**src/rtl/organ_pkg.sv**
```systemverilog
// Shared types and pitch table for the organ note playback path.
// Half-periods are in clk cycles at 100 MHz for the middle octave.
package organ_pkg;

    localparam logic [3:0] NOTE_REST = 4'd0;
    localparam logic [3:0] NOTE_DO   = 4'd1;
    localparam logic [3:0] NOTE_RE   = 4'd2;
    localparam logic [3:0] NOTE_MI   = 4'd3;
    localparam logic [3:0] NOTE_FA   = 4'd4;
    localparam logic [3:0] NOTE_SOL  = 4'd5;
    localparam logic [3:0] NOTE_LA   = 4'd6;
    localparam logic [3:0] NOTE_SI   = 4'd7;

    localparam int HP_W = 20;

    typedef enum logic [1:0] {
        OCT_LOW  = 2'd0,
        OCT_MID  = 2'd1,
        OCT_HIGH = 2'd2,
        OCT_TOP  = 2'd3
    } octave_e;

    localparam logic [HP_W-1:0] MID_HALF_PERIOD [1:7] = '{
        20'd190840, 20'd170068, 20'd151515, 20'd143266,
        20'd127551, 20'd113636, 20'd101215
    };

    typedef enum logic [1:0] {
        ST_IDLE = 2'd0,
        ST_LOAD = 2'd1,
        ST_PLAY = 2'd2,
        ST_GAP  = 2'd3
    } state_e;

    typedef struct packed {
        logic [3:0] note;
        octave_e    octave;
        logic [3:0] beats;
    } req_t;

    // Codes 8..15 are treated as rests, same as 0.
    function automatic logic is_tone(input logic [3:0] note);
        return (note != NOTE_REST) && (note[3] == 1'b0);
    endfunction

    function automatic logic [HP_W-1:0] half_period(input logic [3:0] note,
                                                    input octave_e oct,
                                                    input int unsigned shift);
        logic [HP_W-1:0] base;
        logic [HP_W-1:0] hp;
        base = '0;
        if (is_tone(note)) begin
            base = MID_HALF_PERIOD[note[2:0]];
        end
        case (oct)
            OCT_LOW: hp = base << 1;
            OCT_MID: hp = base;
            default: hp = base >> 1;
        endcase
        hp = hp >> shift;
        if (hp == '0) begin
            hp = HP_W'(1);
        end
        return hp;
    endfunction

endpackage

```
**src/rtl/note_fifo.sv**
```systemverilog
// Request buffer: synchronous FIFO with flush and occupancy; read data is the head, combinational.
// Push when full and pop when empty are ignored; flush wins over push and pop.
module note_fifo #(
    parameter int WIDTH = 10,
    parameter int DEPTH = 4
) (
    input  logic                       clk,
    input  logic                       rst_n,
    input  logic                       i_push,
    input  logic [WIDTH-1:0]           i_dat,
    input  logic                       i_pop,
    input  logic                       i_flush,
    output logic [WIDTH-1:0]           o_dat,
    output logic [$clog2(DEPTH):0]     o_level,
    output logic                       o_full,
    output logic                       o_empty
);
    localparam int AW = $clog2(DEPTH);

    logic [WIDTH-1:0] r_mem [DEPTH];
    logic [AW-1:0]    r_wr_ptr;
    logic [AW-1:0]    r_rd_ptr;
    logic [AW:0]      r_level;
    logic             w_push;
    logic             w_pop;

    assign o_full  = (r_level == (AW+1)'(DEPTH));
    assign o_empty = (r_level == '0);
    assign o_level = r_level;
    assign o_dat   = r_mem[r_rd_ptr];
    assign w_push  = i_push && !o_full && !i_flush;
    assign w_pop   = i_pop && !o_empty && !i_flush;

    always_ff @(posedge clk or negedge rst_n) begin
        if (!rst_n) begin
            r_wr_ptr <= '0;
            r_rd_ptr <= '0;
            r_level  <= '0;
        end else if (i_flush) begin
            r_wr_ptr <= '0;
            r_rd_ptr <= '0;
            r_level  <= '0;
        end else begin
            if (w_push) r_wr_ptr <= r_wr_ptr + AW'(1);
            if (w_pop)  r_rd_ptr <= r_rd_ptr + AW'(1);
            r_level <= r_level + {{AW{1'b0}}, w_push} - {{AW{1'b0}}, w_pop};
        end
    end

    always_ff @(posedge clk) begin
        if (w_push) r_mem[r_wr_ptr] <= i_dat;
    end

endmodule

```
**src/rtl/note_player.sv**
```systemverilog
// Plays buffered note requests as a square wave for whole beats, then a silent gap.
// Accept to PLAY is 2 cycles; in_ready drops when the FIFO is full or stop is high.
module note_player
    import organ_pkg::*;
#(
    parameter int unsigned BEAT_CYCLES = 12_500_000,
    parameter int unsigned GAP_CYCLES  = 1_000_000,
    parameter int unsigned FIFO_DEPTH  = 4,
    parameter int unsigned TONE_SHIFT  = 0
) (
    input  logic                            clk,
    input  logic                            rst_n,
    input  logic                            en,
    input  logic                            stop,
    input  logic                            in_valid,
    output logic                            in_ready,
    input  logic [3:0]                      in_note,
    input  logic [1:0]                      in_octave,
    input  logic [3:0]                      in_beats,
    output logic                            buzzer,
    output logic                            playing,
    output logic [3:0]                      cur_note,
    output logic                            beat_pulse,
    output logic [$clog2(FIFO_DEPTH):0]     fifo_level
);
    localparam int BW = $clog2(BEAT_CYCLES + 1);
    localparam int GW = $clog2(GAP_CYCLES + 1);
    localparam logic [BW-1:0] BEAT_LAST = BW'(BEAT_CYCLES - 1);
    localparam logic [GW-1:0] GAP_LAST  = GW'(GAP_CYCLES - 1);

    state_e              r_state;
    req_t                r_req;
    logic [HP_W-1:0]     r_half;
    logic [HP_W-1:0]     r_tone_cnt;
    logic [BW-1:0]       r_beat_cnt;
    logic [GW-1:0]       r_gap_cnt;
    logic [3:0]          r_beats_left;
    logic                r_tone;
    logic                r_playing;
    logic                r_beat_pulse;
    logic [3:0]          r_cur_note;

    req_t                w_in_req;
    req_t                w_head;
    logic [$bits(req_t)-1:0] w_head_dat;
    logic                w_push;
    logic                w_pop;
    logic                w_full;
    logic                w_empty;

    assign w_in_req   = '{note: in_note, octave: octave_e'(in_octave), beats: in_beats};
    assign w_head     = req_t'(w_head_dat);
    assign in_ready   = !w_full && !stop;
    assign w_push     = in_valid && in_ready;
    assign w_pop      = en && !stop && (r_state == ST_IDLE) && !w_empty;

    // Toggle state is kept while frozen so the tone phase resumes with en.
    assign buzzer     = r_tone & en;
    assign playing    = r_playing;
    assign cur_note   = r_cur_note;
    assign beat_pulse = r_beat_pulse;

    note_fifo #(
        .WIDTH($bits(req_t)),
        .DEPTH(FIFO_DEPTH)
    ) u_fifo (
        .clk     (clk),
        .rst_n   (rst_n),
        .i_push  (w_push),
        .i_dat   (w_in_req),
        .i_pop   (w_pop),
        .i_flush (stop),
        .o_dat   (w_head_dat),
        .o_level (fifo_level),
        .o_full  (w_full),
        .o_empty (w_empty)
    );

    always_ff @(posedge clk or negedge rst_n) begin
        if (!rst_n) begin
            r_state      <= ST_IDLE;
            r_req        <= '0;
            r_half       <= '0;
            r_tone_cnt   <= '0;
            r_beat_cnt   <= '0;
            r_gap_cnt    <= '0;
            r_beats_left <= '0;
            r_tone       <= 1'b0;
            r_playing    <= 1'b0;
            r_beat_pulse <= 1'b0;
            r_cur_note   <= '0;
        end else if (stop) begin
            r_state      <= ST_IDLE;
            r_tone_cnt   <= '0;
            r_beat_cnt   <= '0;
            r_gap_cnt    <= '0;
            r_beats_left <= '0;
            r_tone       <= 1'b0;
            r_playing    <= 1'b0;
            r_beat_pulse <= 1'b0;
            r_cur_note   <= '0;
        end else begin
            r_beat_pulse <= 1'b0;
            if (en) begin
                case (r_state)
                    ST_IDLE: begin
                        if (!w_empty) begin
                            r_req   <= w_head;
                            r_state <= ST_LOAD;
                        end
                    end
                    ST_LOAD: begin
                        r_half       <= half_period(r_req.note, r_req.octave, TONE_SHIFT);
                        r_beats_left <= r_req.beats;
                        r_tone_cnt   <= '0;
                        r_beat_cnt   <= '0;
                        r_tone       <= 1'b0;
                        if (r_req.beats == 4'd0) begin
                            r_state <= ST_IDLE;
                        end else begin
                            r_state    <= ST_PLAY;
                            r_playing  <= 1'b1;
                            r_cur_note <= is_tone(r_req.note) ? r_req.note : NOTE_REST;
                        end
                    end
                    ST_PLAY: begin
                        if (r_tone_cnt == r_half - HP_W'(1)) begin
                            r_tone_cnt <= '0;
                            if (r_cur_note != NOTE_REST) r_tone <= ~r_tone;
                        end else begin
                            r_tone_cnt <= r_tone_cnt + HP_W'(1);
                        end
                        if (r_beat_cnt == BEAT_LAST) begin
                            r_beat_cnt   <= '0;
                            r_beat_pulse <= 1'b1;
                            r_beats_left <= r_beats_left - 4'd1;
                            // Last beat: silence takes precedence over a coincident tone toggle.
                            if (r_beats_left == 4'd1) begin
                                r_state    <= ST_GAP;
                                r_tone     <= 1'b0;
                                r_cur_note <= '0;
                                r_gap_cnt  <= '0;
                            end
                        end else begin
                            r_beat_cnt <= r_beat_cnt + BW'(1);
                        end
                    end
                    ST_GAP: begin
                        if (r_gap_cnt == GAP_LAST) begin
                            r_state   <= ST_IDLE;
                            r_playing <= 1'b0;
                        end else begin
                            r_gap_cnt <= r_gap_cnt + GW'(1);
                        end
                    end
                    default: r_state <= ST_IDLE;
                endcase
            end
        end
    end

endmodule

```
**config.mk**
```make
export PLATFORM = asap7
export DESIGN_NAME = note_player
export DESIGN_NICKNAME = d
export VERILOG_FILES = /design/src/rtl/organ_pkg.sv /design/src/rtl/note_fifo.sv /design/src/rtl/note_player.sv
export SDC_FILE = /design/constraint.sdc
export NUM_CORES = 1
export LEC_CHECK = 0
export BUFFER_PORTS_ARGS = -buffer_cell BUFx2_ASAP7_75t_R
export CAP_MARGIN = 40
export CORE_MARGIN = 1
export CORE_UTILIZATION = 45
export CORNER = TC
export CTS_CLUSTER_DIAMETER = 15
export DETAILED_ROUTE_END_ITERATION = 10
export PLACE_DENSITY = 0.71
export SETUP_SLACK_MARGIN = 30.0
export SYNTH_ARGS = -nofsm -noshare
export SYNTH_HDL_FRONTEND = slang
export SYNTH_SLANG_ARGS = --single-unit
```
**constraint.sdc**
```tcl
# times in ps, capacitances in fF
create_clock -name clk -period 484 [get_ports clk]
set_clock_uncertainty 10 [all_clocks]
set_input_delay 72.6 -clock clk [delete_from_list [all_inputs] [get_ports clk]]
set_output_delay 72.6 -clock clk [all_outputs]
set_load 1 [all_outputs]
```
# --- Yosys cells after proc, flatten, opt, wreduce, memory -nomap -nowiden ---
# Memory sizes are Yosys's and may differ from the RTL's. A register that Yosys moved wholly into a read port is not among the register bits.
# Cells that the tools add are included.
totals:
  register_bits: 104
  ramBits: 40
  rom_bits: 160
  input_bits: 15
  out_inout_bits: 11
  n_memories: 2
memory_table:
  columns: ["name", "depth", "width", "read_ports", "rd_clocked_by_memory_dff", "wr", "line", "rtl"]
  rows:
  - ["(name not given)", 8, 20, 1, 0, 0, "organ_pkg.sv:53", "base = MID_HALF_PERIOD[note[2:0]];"]
  - ["u_fifo.r_mem", 4, 10, 1, 1, 1, "note_fifo.sv:20", "logic [WIDTH-1:0] r_mem [DEPTH];"]
op_classes:
  addsub: 9
  order_cmp: 1
  n_eq_ne: 15
  mux: 64
  bitwise: 6
  reduce_logical: 35
ops:
  columns: ["operator", "n"]
  rows:
  - ["$mux 20", 15]
  - ["$pmux 20 s2", 3]
  - ["$mux 24", 3]
  - ["$pmux 24 s2", 1]
  - ["$add 20x1->20 const B", 2]
  - ["$mux 4", 9]
  - ["$add 24x1->24 const B", 1]
  - ["$eq 24x24->1 const B", 1]
  - ["$mux 2", 11]
  - ["$eq 20x20->1", 1]
  - ["$eq 20x20->1 const B", 1]
  - ["$logic_not 20->1", 1]
  - ["$sub 20x1->20 const B", 1]
  - ["$ne 3x3->1 const B", 6]
  - ["$mux 1", 16]
  - ["$pmux 4 s2", 2]
  - ["$reduce_and 5->1", 3]
  - ["$logic_and 1x1->1", 10]
  - ["$reduce_bool 3->1", 3]
  - ["$pmux 2 s4", 1]
  - ["$reduce_and 4->1", 2]
  - ["$reduce_bool 4->1", 2]
  - ["$reduce_and 3->1", 2]
  - ["$reduce_bool 2->1", 3]
  - ["19 further kinds", 30]

# --- Logic depth before layout (Yosys ltp) ---
# Gate-level depths: netlist (run 1).
logic_depth:
  depth_word: 11
  depth_mapped: 10
  mapped_depth_nobuf: 9

# --- Cells and area by module ---
# A second synthesis (run 1) with hierarchy kept.
hier_totals:
  hier_cells: 992
  hier_area_um2: 132.824
modules_own_cells:
  columns: ["mod", "n_inst", "cells_per_inst", "area_each_um2", "seq_area_each_um2"]
  rows:
  - ["note_player", 1, 723, 99.231, 39.803]
  - ["note_fifo", 1, 269, 33.592, 14.318]

# --- Worst setup path after synthesis (run 1) ---
# No wires, ideal clock.
synth_path:
  kind: "register to register"
  from: "reg r_beat_cnt[1]"
  to: "reg r_beat_cnt[20]"
  setup_time_ps: 18.5
  arrival_ps: 392.0
  path_slack_ps: 63.5
  stages_incl_launch_ff: 8
  n_path_buf: 0
  period_less_slack_ps: 420.5
  cell_sequence: "DFFASRHQNx1 > OR5x1 > OR4x1 > OR5x1 > OR4x1 > OR3x1 > XOR2x2 > AND2x4"
synth_between:
  elab_chain_cells: 5
  elab_cells_between_ends: 6
  classes_between: "1 x add/sub; 1 x eq/ne; 4 x mux"
synth_rtl:
  columns: ["element", "line", "rtl"]
  rows:
  - ["from (decl)", "note_player.sv:35", "logic [BW-1:0] r_beat_cnt;"]
  - ["from (signal assigned)", "note_player.sv:145", "r_beat_cnt <= r_beat_cnt + BW'(1);"]
  - ["$add 24x1->24 / $eq 24x24->1 (equally long branches)", "note_player.sv:145, note_player.sv:133", null]
  - ["$mux 24 *", "note_player.sv:133", "if (r_beat_cnt == BEAT_LAST) begin"]
  - ["$pmux 24 s2 *", "note_player.sv:105", "case (r_state)"]
  - ["$mux 24 *", "note_player.sv:104", "if (en) begin"]
  - ["$mux 24 *", "note_player.sv:92", "end else if (stop) begin"]
# Every way passes the cells marked *; elsewhere a longest branch is shown, timed or not. The select of a mux whose other input is x is not followed.
# A chain may end at the register's enable or synchronous reset.

# --- Worst setup path after layout (run 1) ---
layout_path:
  from: "reg r_beat_cnt[2]"
  to: "reg r_beat_cnt[20]"
# Same word-level chain as after synthesis.

==> results of run 1 <==
==> cells in the mapped netlist <==
master / number
AND2x2: 56
AND2x4: 1
AND3x1: 52
AND4x1: 31
AND5x1: 8
AO21x1: 90
AO221x1: 5
AO222x2: 2
AO22x1: 5
AO31x2: 4
AO32x1: 10
AOI211x1: 6
AOI21x1: 22
BUFx2: 53
BUFx3: 4
DFFASRHQNx1: 112
DFFHQNx1: 40
FAx1: 1
INVx1: 97
MAJx2: 1
NAND2x1: 64
NAND3x1: 4
NOR2x1: 59
NOR3x1: 3
OA211x2: 41
OA21x2: 39
OA22x2: 3
OA31x2: 2
OAI21x1: 28
OAI22x1: 4
OR2x2: 23
OR3x1: 47
OR4x1: 25
OR5x1: 12
TIEHIx1: 1
TIELOx1: 1
XNOR2x2: 37
XOR2x2: 16
==> routing by layer <==
metal | up-vias | global-route usage [%]
M1 | 3670 | -
M2 | 5180 | 19.9
M3 | 459 | 15.0
M4 | 33 | 1.91
M5 | 0 | 1.59
M6 | 0 | 0
M7 | - | 0
==> stage by stage <==
step / power [uW] / cell area (um^2) / utilization [%] / instances
3_3_place_gp: 1300 / 144 / 48.1 / 1236
6_report: 1650 / 151 / 50.3 / 1281
2_1_floorplan: 1230 / 141 / - / 1120
4_1_cts: 1660 / 150 / 50.2 / 1276
5_1_grt: 1720 / 151 / 50.3 / 1281
3_5_place_dp: 1310 / 144 / 48.2 / 1237
==> critical path, cell delays in order, from the launching register on <==
cell,delay (ps)
DFFASRHQNx1,74
OR5x1,69
OR4x1,58
OR5x1,62
OR4x1,56
OR3x1,36
XOR2x2,35
AND2x4,18
==> sequential cells by signal, summed over array words and instances (netlist names) <==
signal / flops
u_fifo.r_wr_ptr: 2
u_fifo.o_level: 3
r_beats_left: 4
r_tone_cnt: 20
r_tone: 1
r_gap_cnt: 20
cur_note: 3
r_beat_cnt: 24
u_fifo.r_rd_ptr: 2
r_state: 2
r_req: 10
r_half: 19
beat_pulse: 1
u_fifo.r_mem: 40
playing: 1
==> what timing repair did <==
action                                  in CTS  in global routing
endpoints found under the hold margin       47                 13
endpoints found under the setup margin       0                 11
resized for setup                            0                  1
hold buffers                                 7                  5
==> worst min-delay path by stage <==
stage | from | slack [ps] | depth (start not counted) | end
2_1_floorplan | rst_n | 41 | 0 | beat_pulse
3_3_place_gp | r_beats_left[1] | 50 | 1 | r_beats_left[1]
3_5_place_dp | r_beats_left[1] | 51 | 1 | r_beats_left[1]
4_1_cts | rst_n | 0.1 | 2 | r_gap_cnt[14]
5_1_grt | en | 11 | 2 | beat_pulse
6_report | en | 17 | 2 | beat_pulse
==> area by class of cell <==
| class | count | area, um^2 |
|---|---|---|
| Fill cell | 1521 | 149 |
| Multi-Input combinational cell | 701 | 73.3 |
| Sequential cell | 152 | 54.1 |
| Tie cell | 113 | 4.94 |
| Timing Repair Buffer | 58 | 4.86 |
| Clock buffer | 22 | 4.36 |
| Inverter | 97 | 4.24 |
| Tap cell | 128 | 3.73 |
| Clock inverter | 10 | 1.18 |
==> cell families after synthesis <==
logic type	count (synthesis)	synth area share, %
xor+xnor	53	6.25
fa+ha+maj	2	0.247
simple gates	385	26.2
flops	152	39.8
other cells	2	0.0643
compound gates	261	21.2
buf+inv	154	6.22
==> report_power, final <==
part	internal [uW]	switching (uW)
sequential	455	113
combinational	386	346
clock	197	155
==> results_dict.tcl, run 1 <==
set metrics [dict create \
    dieArea_um2 376 \
    hold_path.class "input pin to flop" \
    ioPinCount 26 \
    pwr_density_cell_mw_per_mm2 11000 \
    routed.top_layer "M5" \
    initial_core_util_pct 45.4 \
    worstPathArrival_ps 491 \
    synth_warnings 1 \
    post-route-period-util_pct 90.4 \
    rsz0062_at_grt "false" \
    post-route-min-period_ps 437 \
    synth_top_area_cell "DFFASRHQNx1" \
    r2r_slack_ps 47 \
    grt_max_degree 38 \
    maxCapViolations 0 \
    setup_ws_ps 46.7 \
    pre_cts_slack_ps 40.1 \
    startpoint "r_beat_cnt[2]" \
    cts_max_level 4 \
    syn-mean-instance-area_um2 0.135 \
    wl_m4_um 191 \
    cts_buffer_depth 2 \
    gp_congestion 0.562 \
    synthesis.area_um2 136 \
    core_um2 300 \
    critPathKind "flop to flop" \
    root_buffer "BUFx4" \
    finalMaxSlewViolations 0 \
    synth_cell_type_count 38 \
    gr-total-overflow 0 \
    postRouteAntennaNets 0 \
    worst_hold_slack_ps 16.9 \
    post_drt_wl_per_cell_um 1.88 \
    start_kind "flop" \
    drt-initial-drc-count 321 \
    crit_path_max_fanout 6 \
    r2r_start "r_beat_cnt[2]" \
    dp_hpwl_um 1760 \
    critical_path_required_ps 538 \
    antennaDiodeCount 0 \
    cts_tree "built" \
    endpoint "r_beat_cnt[20]" \
    reg2reg_depth 7 \
    hold_violations 0 \
    max_clock_freq_mhz 2290 \
    fp.dieH_um 19.4 \
    cts_setup_buffers 0 \
    fin_setup_tns_ps 0 \
    seq_area_frac_synth_pct 39.8 \
    setup_viol 0 \
    num_rows 64 \
    totalWireLength_um 2400 \
    m2Wirelength_um 1010 \
    vias_per_cell 7.29 \
    dr_wl_m3_um 1160 \
    ir_drop_mv 3.68 \
    layout_common_cells "DFFASRHQNx1, TIEHIx1, INVx1" \
    port_buffers 24 \
    insertion_delay_ps 85 \
    status "complete, no violations" \
    grt_pass1_wl_um 3980 \
    vias 9342 \
    cts_sinks 152 \
    end_kind "flop" \
    track_usage_pct 7.86 \
    drc 0 \
    clkSlewWorstSetupHoldPaths_ps 16 \
    nets 1156 \
    dr.pass1.iters 4 \
    ys_ff_latch 152 \
    yosysTopAreaCellShare_pct 31.2 \
    yosys-top-cells-area "DFFASRHQNx1, DFFHQNx1, AO21x1" \
    r2r_end "r_beat_cnt[20]" \
    drive_above_1_share_pct 27.4 \
    die_w_um 19.4 \
    p_leak_uw 0.111 \
    cts_buffers 17 \
    area_delta_synth_final_pct 10.9 \
    netlist_instances 1009 \
    tightest_slew_ps 180 \
    max_slew_margin_pct 43.7 \
    grt_pass1_vias 8203 \
]
(Power assumes the default switching activity.)
==> run 2: changes to the inputs <==
- CTS_CLUSTER_SIZE: unset -> 24
- clock period: 484 -> 560 ps (I/O delays scaled with it)
==> results_dict.tcl, run 2 (same netlist as run 1, synthesis figures left out) <==
set metrics [dict create \
    fill_cells 1567 \
    end_kind "flop" \
    critical_path_required_ps 613 \
    post-route-min-period_ps 452 \
    max_slew_margin_pct 42.8 \
    largest_register_ffs 40 \
    cts_resized 0 \
    pwr_density_cell_mw_per_mm2 9570 \
    vias_per_cell 7.35 \
    track_usage_pct 7.81 \
    endpoint "r_tone_cnt[12]" \
    core_um2 300 \
    critPathKind "flop to flop" \
    maxCapViolations 0 \
    totalWireLength_um 2390 \
    gr-total-overflow 0 \
    post_drt_wl_per_cell_um 1.91 \
    num_rows 64 \
    gp_congestion 0.568 \
    insertion_delay_ps 86 \
    drt-initial-drc-count 299 \
    layout_common_cells "DFFASRHQNx1, TIEHIx1, INVx1" \
    finalMaxSlewViolations 0 \
    worstPathArrival_ps 505 \
    r2r_start "r_half[0]" \
    port_buffers 24 \
    grt_pass1_vias 8235 \
    die_w_um 19.4 \
    clkSlewWorstSetupHoldPaths_ps 16 \
    hold_violations 0 \
    rsz0062_at_grt "false" \
    reg2reg_depth 7 \
    fin_setup_tns_ps 0 \
    grt_pass1_wl_um 3950 \
    setup_viol 0 \
    pre_cts_slack_ps 112 \
    nets 1129 \
    crit_path_max_fanout 11 \
    dr.pass1.iters 4 \
    cts_buffer_depth 2 \
    start_kind "flop" \
    root_buffer "BUFx4" \
    hold_path.class "input pin to async pin" \
    area_delta_synth_final_pct 9.32 \
    dp_hpwl_um 1740 \
    r2r_slack_ps 108 \
    ir_drop_mv 3.17 \
    setup_ws_ps 108 \
    max_clock_freq_mhz 2210 \
    cts_tree "built" \
    tightest_slew_ps 183 \
    max_flop_register "u_fifo.r_mem" \
    initial_core_util_pct 45.4 \
    p_leak_uw 0.109 \
    postRouteAntennaNets 0 \
    post-route-period-util_pct 80.7 \
    drc 0 \
    r2r_end "r_tone_cnt[12]" \
    antennaDiodeCount 0 \
    cts_buffers 17 \
    ioPinCount 26 \
    status "complete, no violations" \
    fp.dieH_um 19.4 \
    vias 9217 \
    cts_max_level 4 \
    cts_sinks 152 \
    grt_max_degree 47 \
    drive_above_1_share_pct 25.6 \
    top_regs "u_fifo.r_mem x40, r_beat_cnt x24" \
    startpoint "r_half[0]" \
    dieArea_um2 376 \
]
## run 2: worst min-delay path by stage
stage / end / slack [ps] / depth (start not counted)
finish: r_gap_cnt[15] / 7 / 2
detailed placement: r_beats_left[1] / 50 / 1
global route: r_gap_cnt[15] / 4 / 2
floorplan: r_beats_left[1] / 47 / 1
global placement: r_beats_left[1] / 50 / 1
CTS: r_gap_cnt[15] / 5 / 2
## run 2: critical path, cell delays in order (launching register included)
cell and delay [ps]:
DFFASRHQNx1 85, AND3x1 62, AND4x1 73, AND3x1 38, AND5x1 43, OR5x1 25
OR4x1 48, AND4x1 43
## run 2: power breakdown
group | internal [uW] | switching, uW
Combinational | 322 | 280
Sequential | 394 | 114
Clock | 185 | 127
Total | 902 | 521
## run 2: repair_timing
| action | CTS | global route |
|---|---|---|
| setup endpoints to repair | 0 | 0 |
| hold endpoints to repair | 23 | 0 |
| hold buffers | 1 | 0 |
| setup buffers | 0 | 0 |
## run 2: routing by layer
metal  global-route usage [%]  vias up  wire length, um
M1                          -     3616                -
M2                       19.4     5195             1010
M3                       15.1      369             1170
M4                       2.01       37              168
M5                       1.73        0               40
M6                          0        0                0
M7                          0        -                0
## run 2: area by class of cell
| type | count | area (um^2) | area share [%] |
|---|---|---|---|
| well taps | 128 | 3.73 | 2.51 |
| multi-input cells | 701 | 73.3 | 49.3 |
| clock buffers | 25 | 4.91 | 3.31 |
| clock inverters | 7 | 0.612 | 0.412 |
| tie cells | 113 | 4.94 | 3.33 |
| repair buffers | 31 | 2.77 | 1.86 |
| inverters | 97 | 4.24 | 2.85 |
| flip-flops and latches | 152 | 54.1 | 36.4 |
## run 2: stage by stage
stage	hold WS, ps	utilization [%]	instances	area [um^2]	total power [uW]
2_1_floorplan	46.7	-	1120	141	1060
3_3_place_gp	49.6	47.6	1220	143	1110
3_5_place_dp	49.6	47.8	1221	143	1120
4_1_cts	5.41	49.6	1254	149	1430
5_1_grt	4.47	49.6	1254	149	1470
6_report	6.71	49.6	1254	149	1420
==> run 3: changes to the inputs <==
- PLACE_DENSITY: 0.71 -> 0.73
- clock period: 560 -> 390 ps (I/O delays scaled with it)
==> results_dict.tcl, run 3 (same netlist as run 1, synthesis figures left out) <==
set metrics [dict create \
    status "complete, no violations" \
    r2r_start "r_half[2]" \
    initial_core_util_pct 45.4 \
    grt_pass1_wl_um 4200 \
    startpoint "r_half[2]" \
    tightest_slew_ps 137 \
    nets 1267 \
    r2r_slack_ps 4 \
    totalWireLength_um 2620 \
    placedCellCount 1295 \
    pwr_density_cell_mw_per_mm2 13700 \
    critical_path_required_ps 459 \
    area_delta_synth_final_pct 19.8 \
    r2r_end "r_tone_cnt[17]" \
    drc 0 \
    insertion_delay_ps 87 \
    dr.pass1.iters 4 \
    post-route-min-period_ps 386 \
    maxCapViolations 0 \
    fp.dieH_um 19.4 \
    cts_buffers 17 \
    largest_register_ffs 40 \
    top_regs "u_fifo.r_mem x40, r_beat_cnt x24" \
    dieArea_um2 376 \
    track_usage_pct 8.33 \
    worst_hold_slack_ps 10.6 \
    vias_per_cell 7.13 \
    finalMaxSlewViolations 0 \
    max_clock_freq_mhz 2590 \
    die_w_um 19.4 \
    gp_congestion 0.565 \
    cts_sinks 152 \
    placed_area_um2 150 \
    power_uw 2230 \
    cts_tree "built" \
    vias 9919 \
    cts_max_level 4 \
    ir_drop_mv 4.95 \
    max_flop_register "u_fifo.r_mem" \
    drt-initial-drc-count 315 \
    post-route-period-util_pct 99.1 \
    core_um2 300 \
    final_area_um2 163 \
    layout_common_cells "DFFASRHQNx1, TIEHIx1, BUFx3" \
    min-delay-start "en" \
    pre_cts_slack_ps -0.436 \
    p_leak_uw 0.130 \
    end_kind "flop" \
    fin_cells 1392 \
    crit_path_max_fanout 11 \
    post_drt_wl_per_cell_um 1.88 \
    gr-total-overflow 0 \
    max_slew_margin_pct 57.3 \
    cts_buffer_depth 2 \
    reg2reg_depth 9 \
    setup_ws_ps 3.69 \
    antennaDiodeCount 0 \
    grt_pass1_vias 8719 \
    root_buffer "BUFx4" \
    critPathKind "flop to flop" \
    hold_path.class "input pin to flop" \
    port_buffers 24 \
    num_rows 64 \
    clkSlewWorstSetupHoldPaths_ps 17 \
    rsz0062_at_grt "true" \
    setup_viol 0 \
    postRouteAntennaNets 0 \
    grt_max_degree 37 \
    hold_violations 0 \
    drive_above_1_share_pct 34.5 \
    start_kind "flop" \
    ioPinCount 26 \
    dp_hpwl_um 1890 \
    worstPathArrival_ps 456 \
    endpoint "r_tone_cnt[17]" \
]
[run 3: cell types whose count changed in the layout (fill, tap and decap cells not counted), moves of 3 or more]
| cell | before | now |
|---|---|---|
| BUFx3 | 5 | 104 |
| BUFx2 | 24 | 55 |
| BUFx6f | 1 | 8 |
| BUFx10 | 21 | 17 |
| INVx4 | 4 | 0 |
| AND4x1 | 31 | 28 |
| AND4x2 | 0 | 3 |
| AND5x1 | 8 | 5 |
| AND5x2 | 0 | 3 |
| BUFx8 | 3 | 0 |
| CKINVDCx5p33 | 0 | 3 |
| CKINVDCx8 | 0 | 3 |
[run 3: area by class of cell]
cell class | instances | area [um^2]
clock buffer | 20 | 4.45
tap | 128 | 3.73
fill | 1459 | 137
timing repair buffer | 167 | 14.3
inverter | 97 | 4.24
clock inverter | 12 | 2.74
sequential | 152 | 54.1
tie | 113 | 4.94
multi-input combinational | 703 | 74.3
[run 3: repair_timing]
action / in CTS / in global routing
endpoints found under the hold margin: 70 / 11
hold buffers: 25 / 6
setup buffers: 15 / 16
pin swaps: 25 / 19
cloned: 0 / 3
endpoints found under the setup margin: 44 / 39
gates resized for setup: 8 / 6
[run 3: worst max-delay path, stage by stage (launching register included)]
cell         delay (ps)
DFFASRHQNx1          68
BUFx3                26
XOR2x2               35
XNOR2x2              36
OR3x1                28
OR5x1                46
OR4x1                42
OR4x1                42
BUFx6f               24
AND4x1               19
[run 3: worst min path at each step]
stage                              end  slack [ps]  depth (start not counted)
global placement       r_beats_left[1]          50                          1
detailed placement     r_beats_left[1]          49                          1
global route                beat_pulse           7                          3
CTS                 u_fifo.r_mem[2][8]         0.2                          3
floorplan                   beat_pulse          27                          0
finish                      beat_pulse          11                          3
[run 3: per-layer routing]
metal  wire length (um)  vias up  GRT usage, %  part of all wire [%]
M1                    -     3896             -                     -
M5                   33        2          1.56                   1.3
M4                  219       37          2.01                   8.4
M3                 1330      504          16.9                    51
M7                    0        -             0                     0
M2                 1040     5480          20.1                    40
M6                    0        0             0                     0
[run 3: report_power, final]
group	leakage, uW	internal [uW]	switching [uW]
combinational	0.0953	570	494
clock	0.00857	263	219
sequential	0.0260	564	115
[run 3: metrics by stage]
stage	util [%]	TNS, ps
6_report	54.4	0
5_1_grt	54.4	-47.4
4_1_cts	53.6	0
3_5_place_dp	50.0	-0.436
3_3_place_gp	50.0	0
2_1_floorplan	-	-26.2
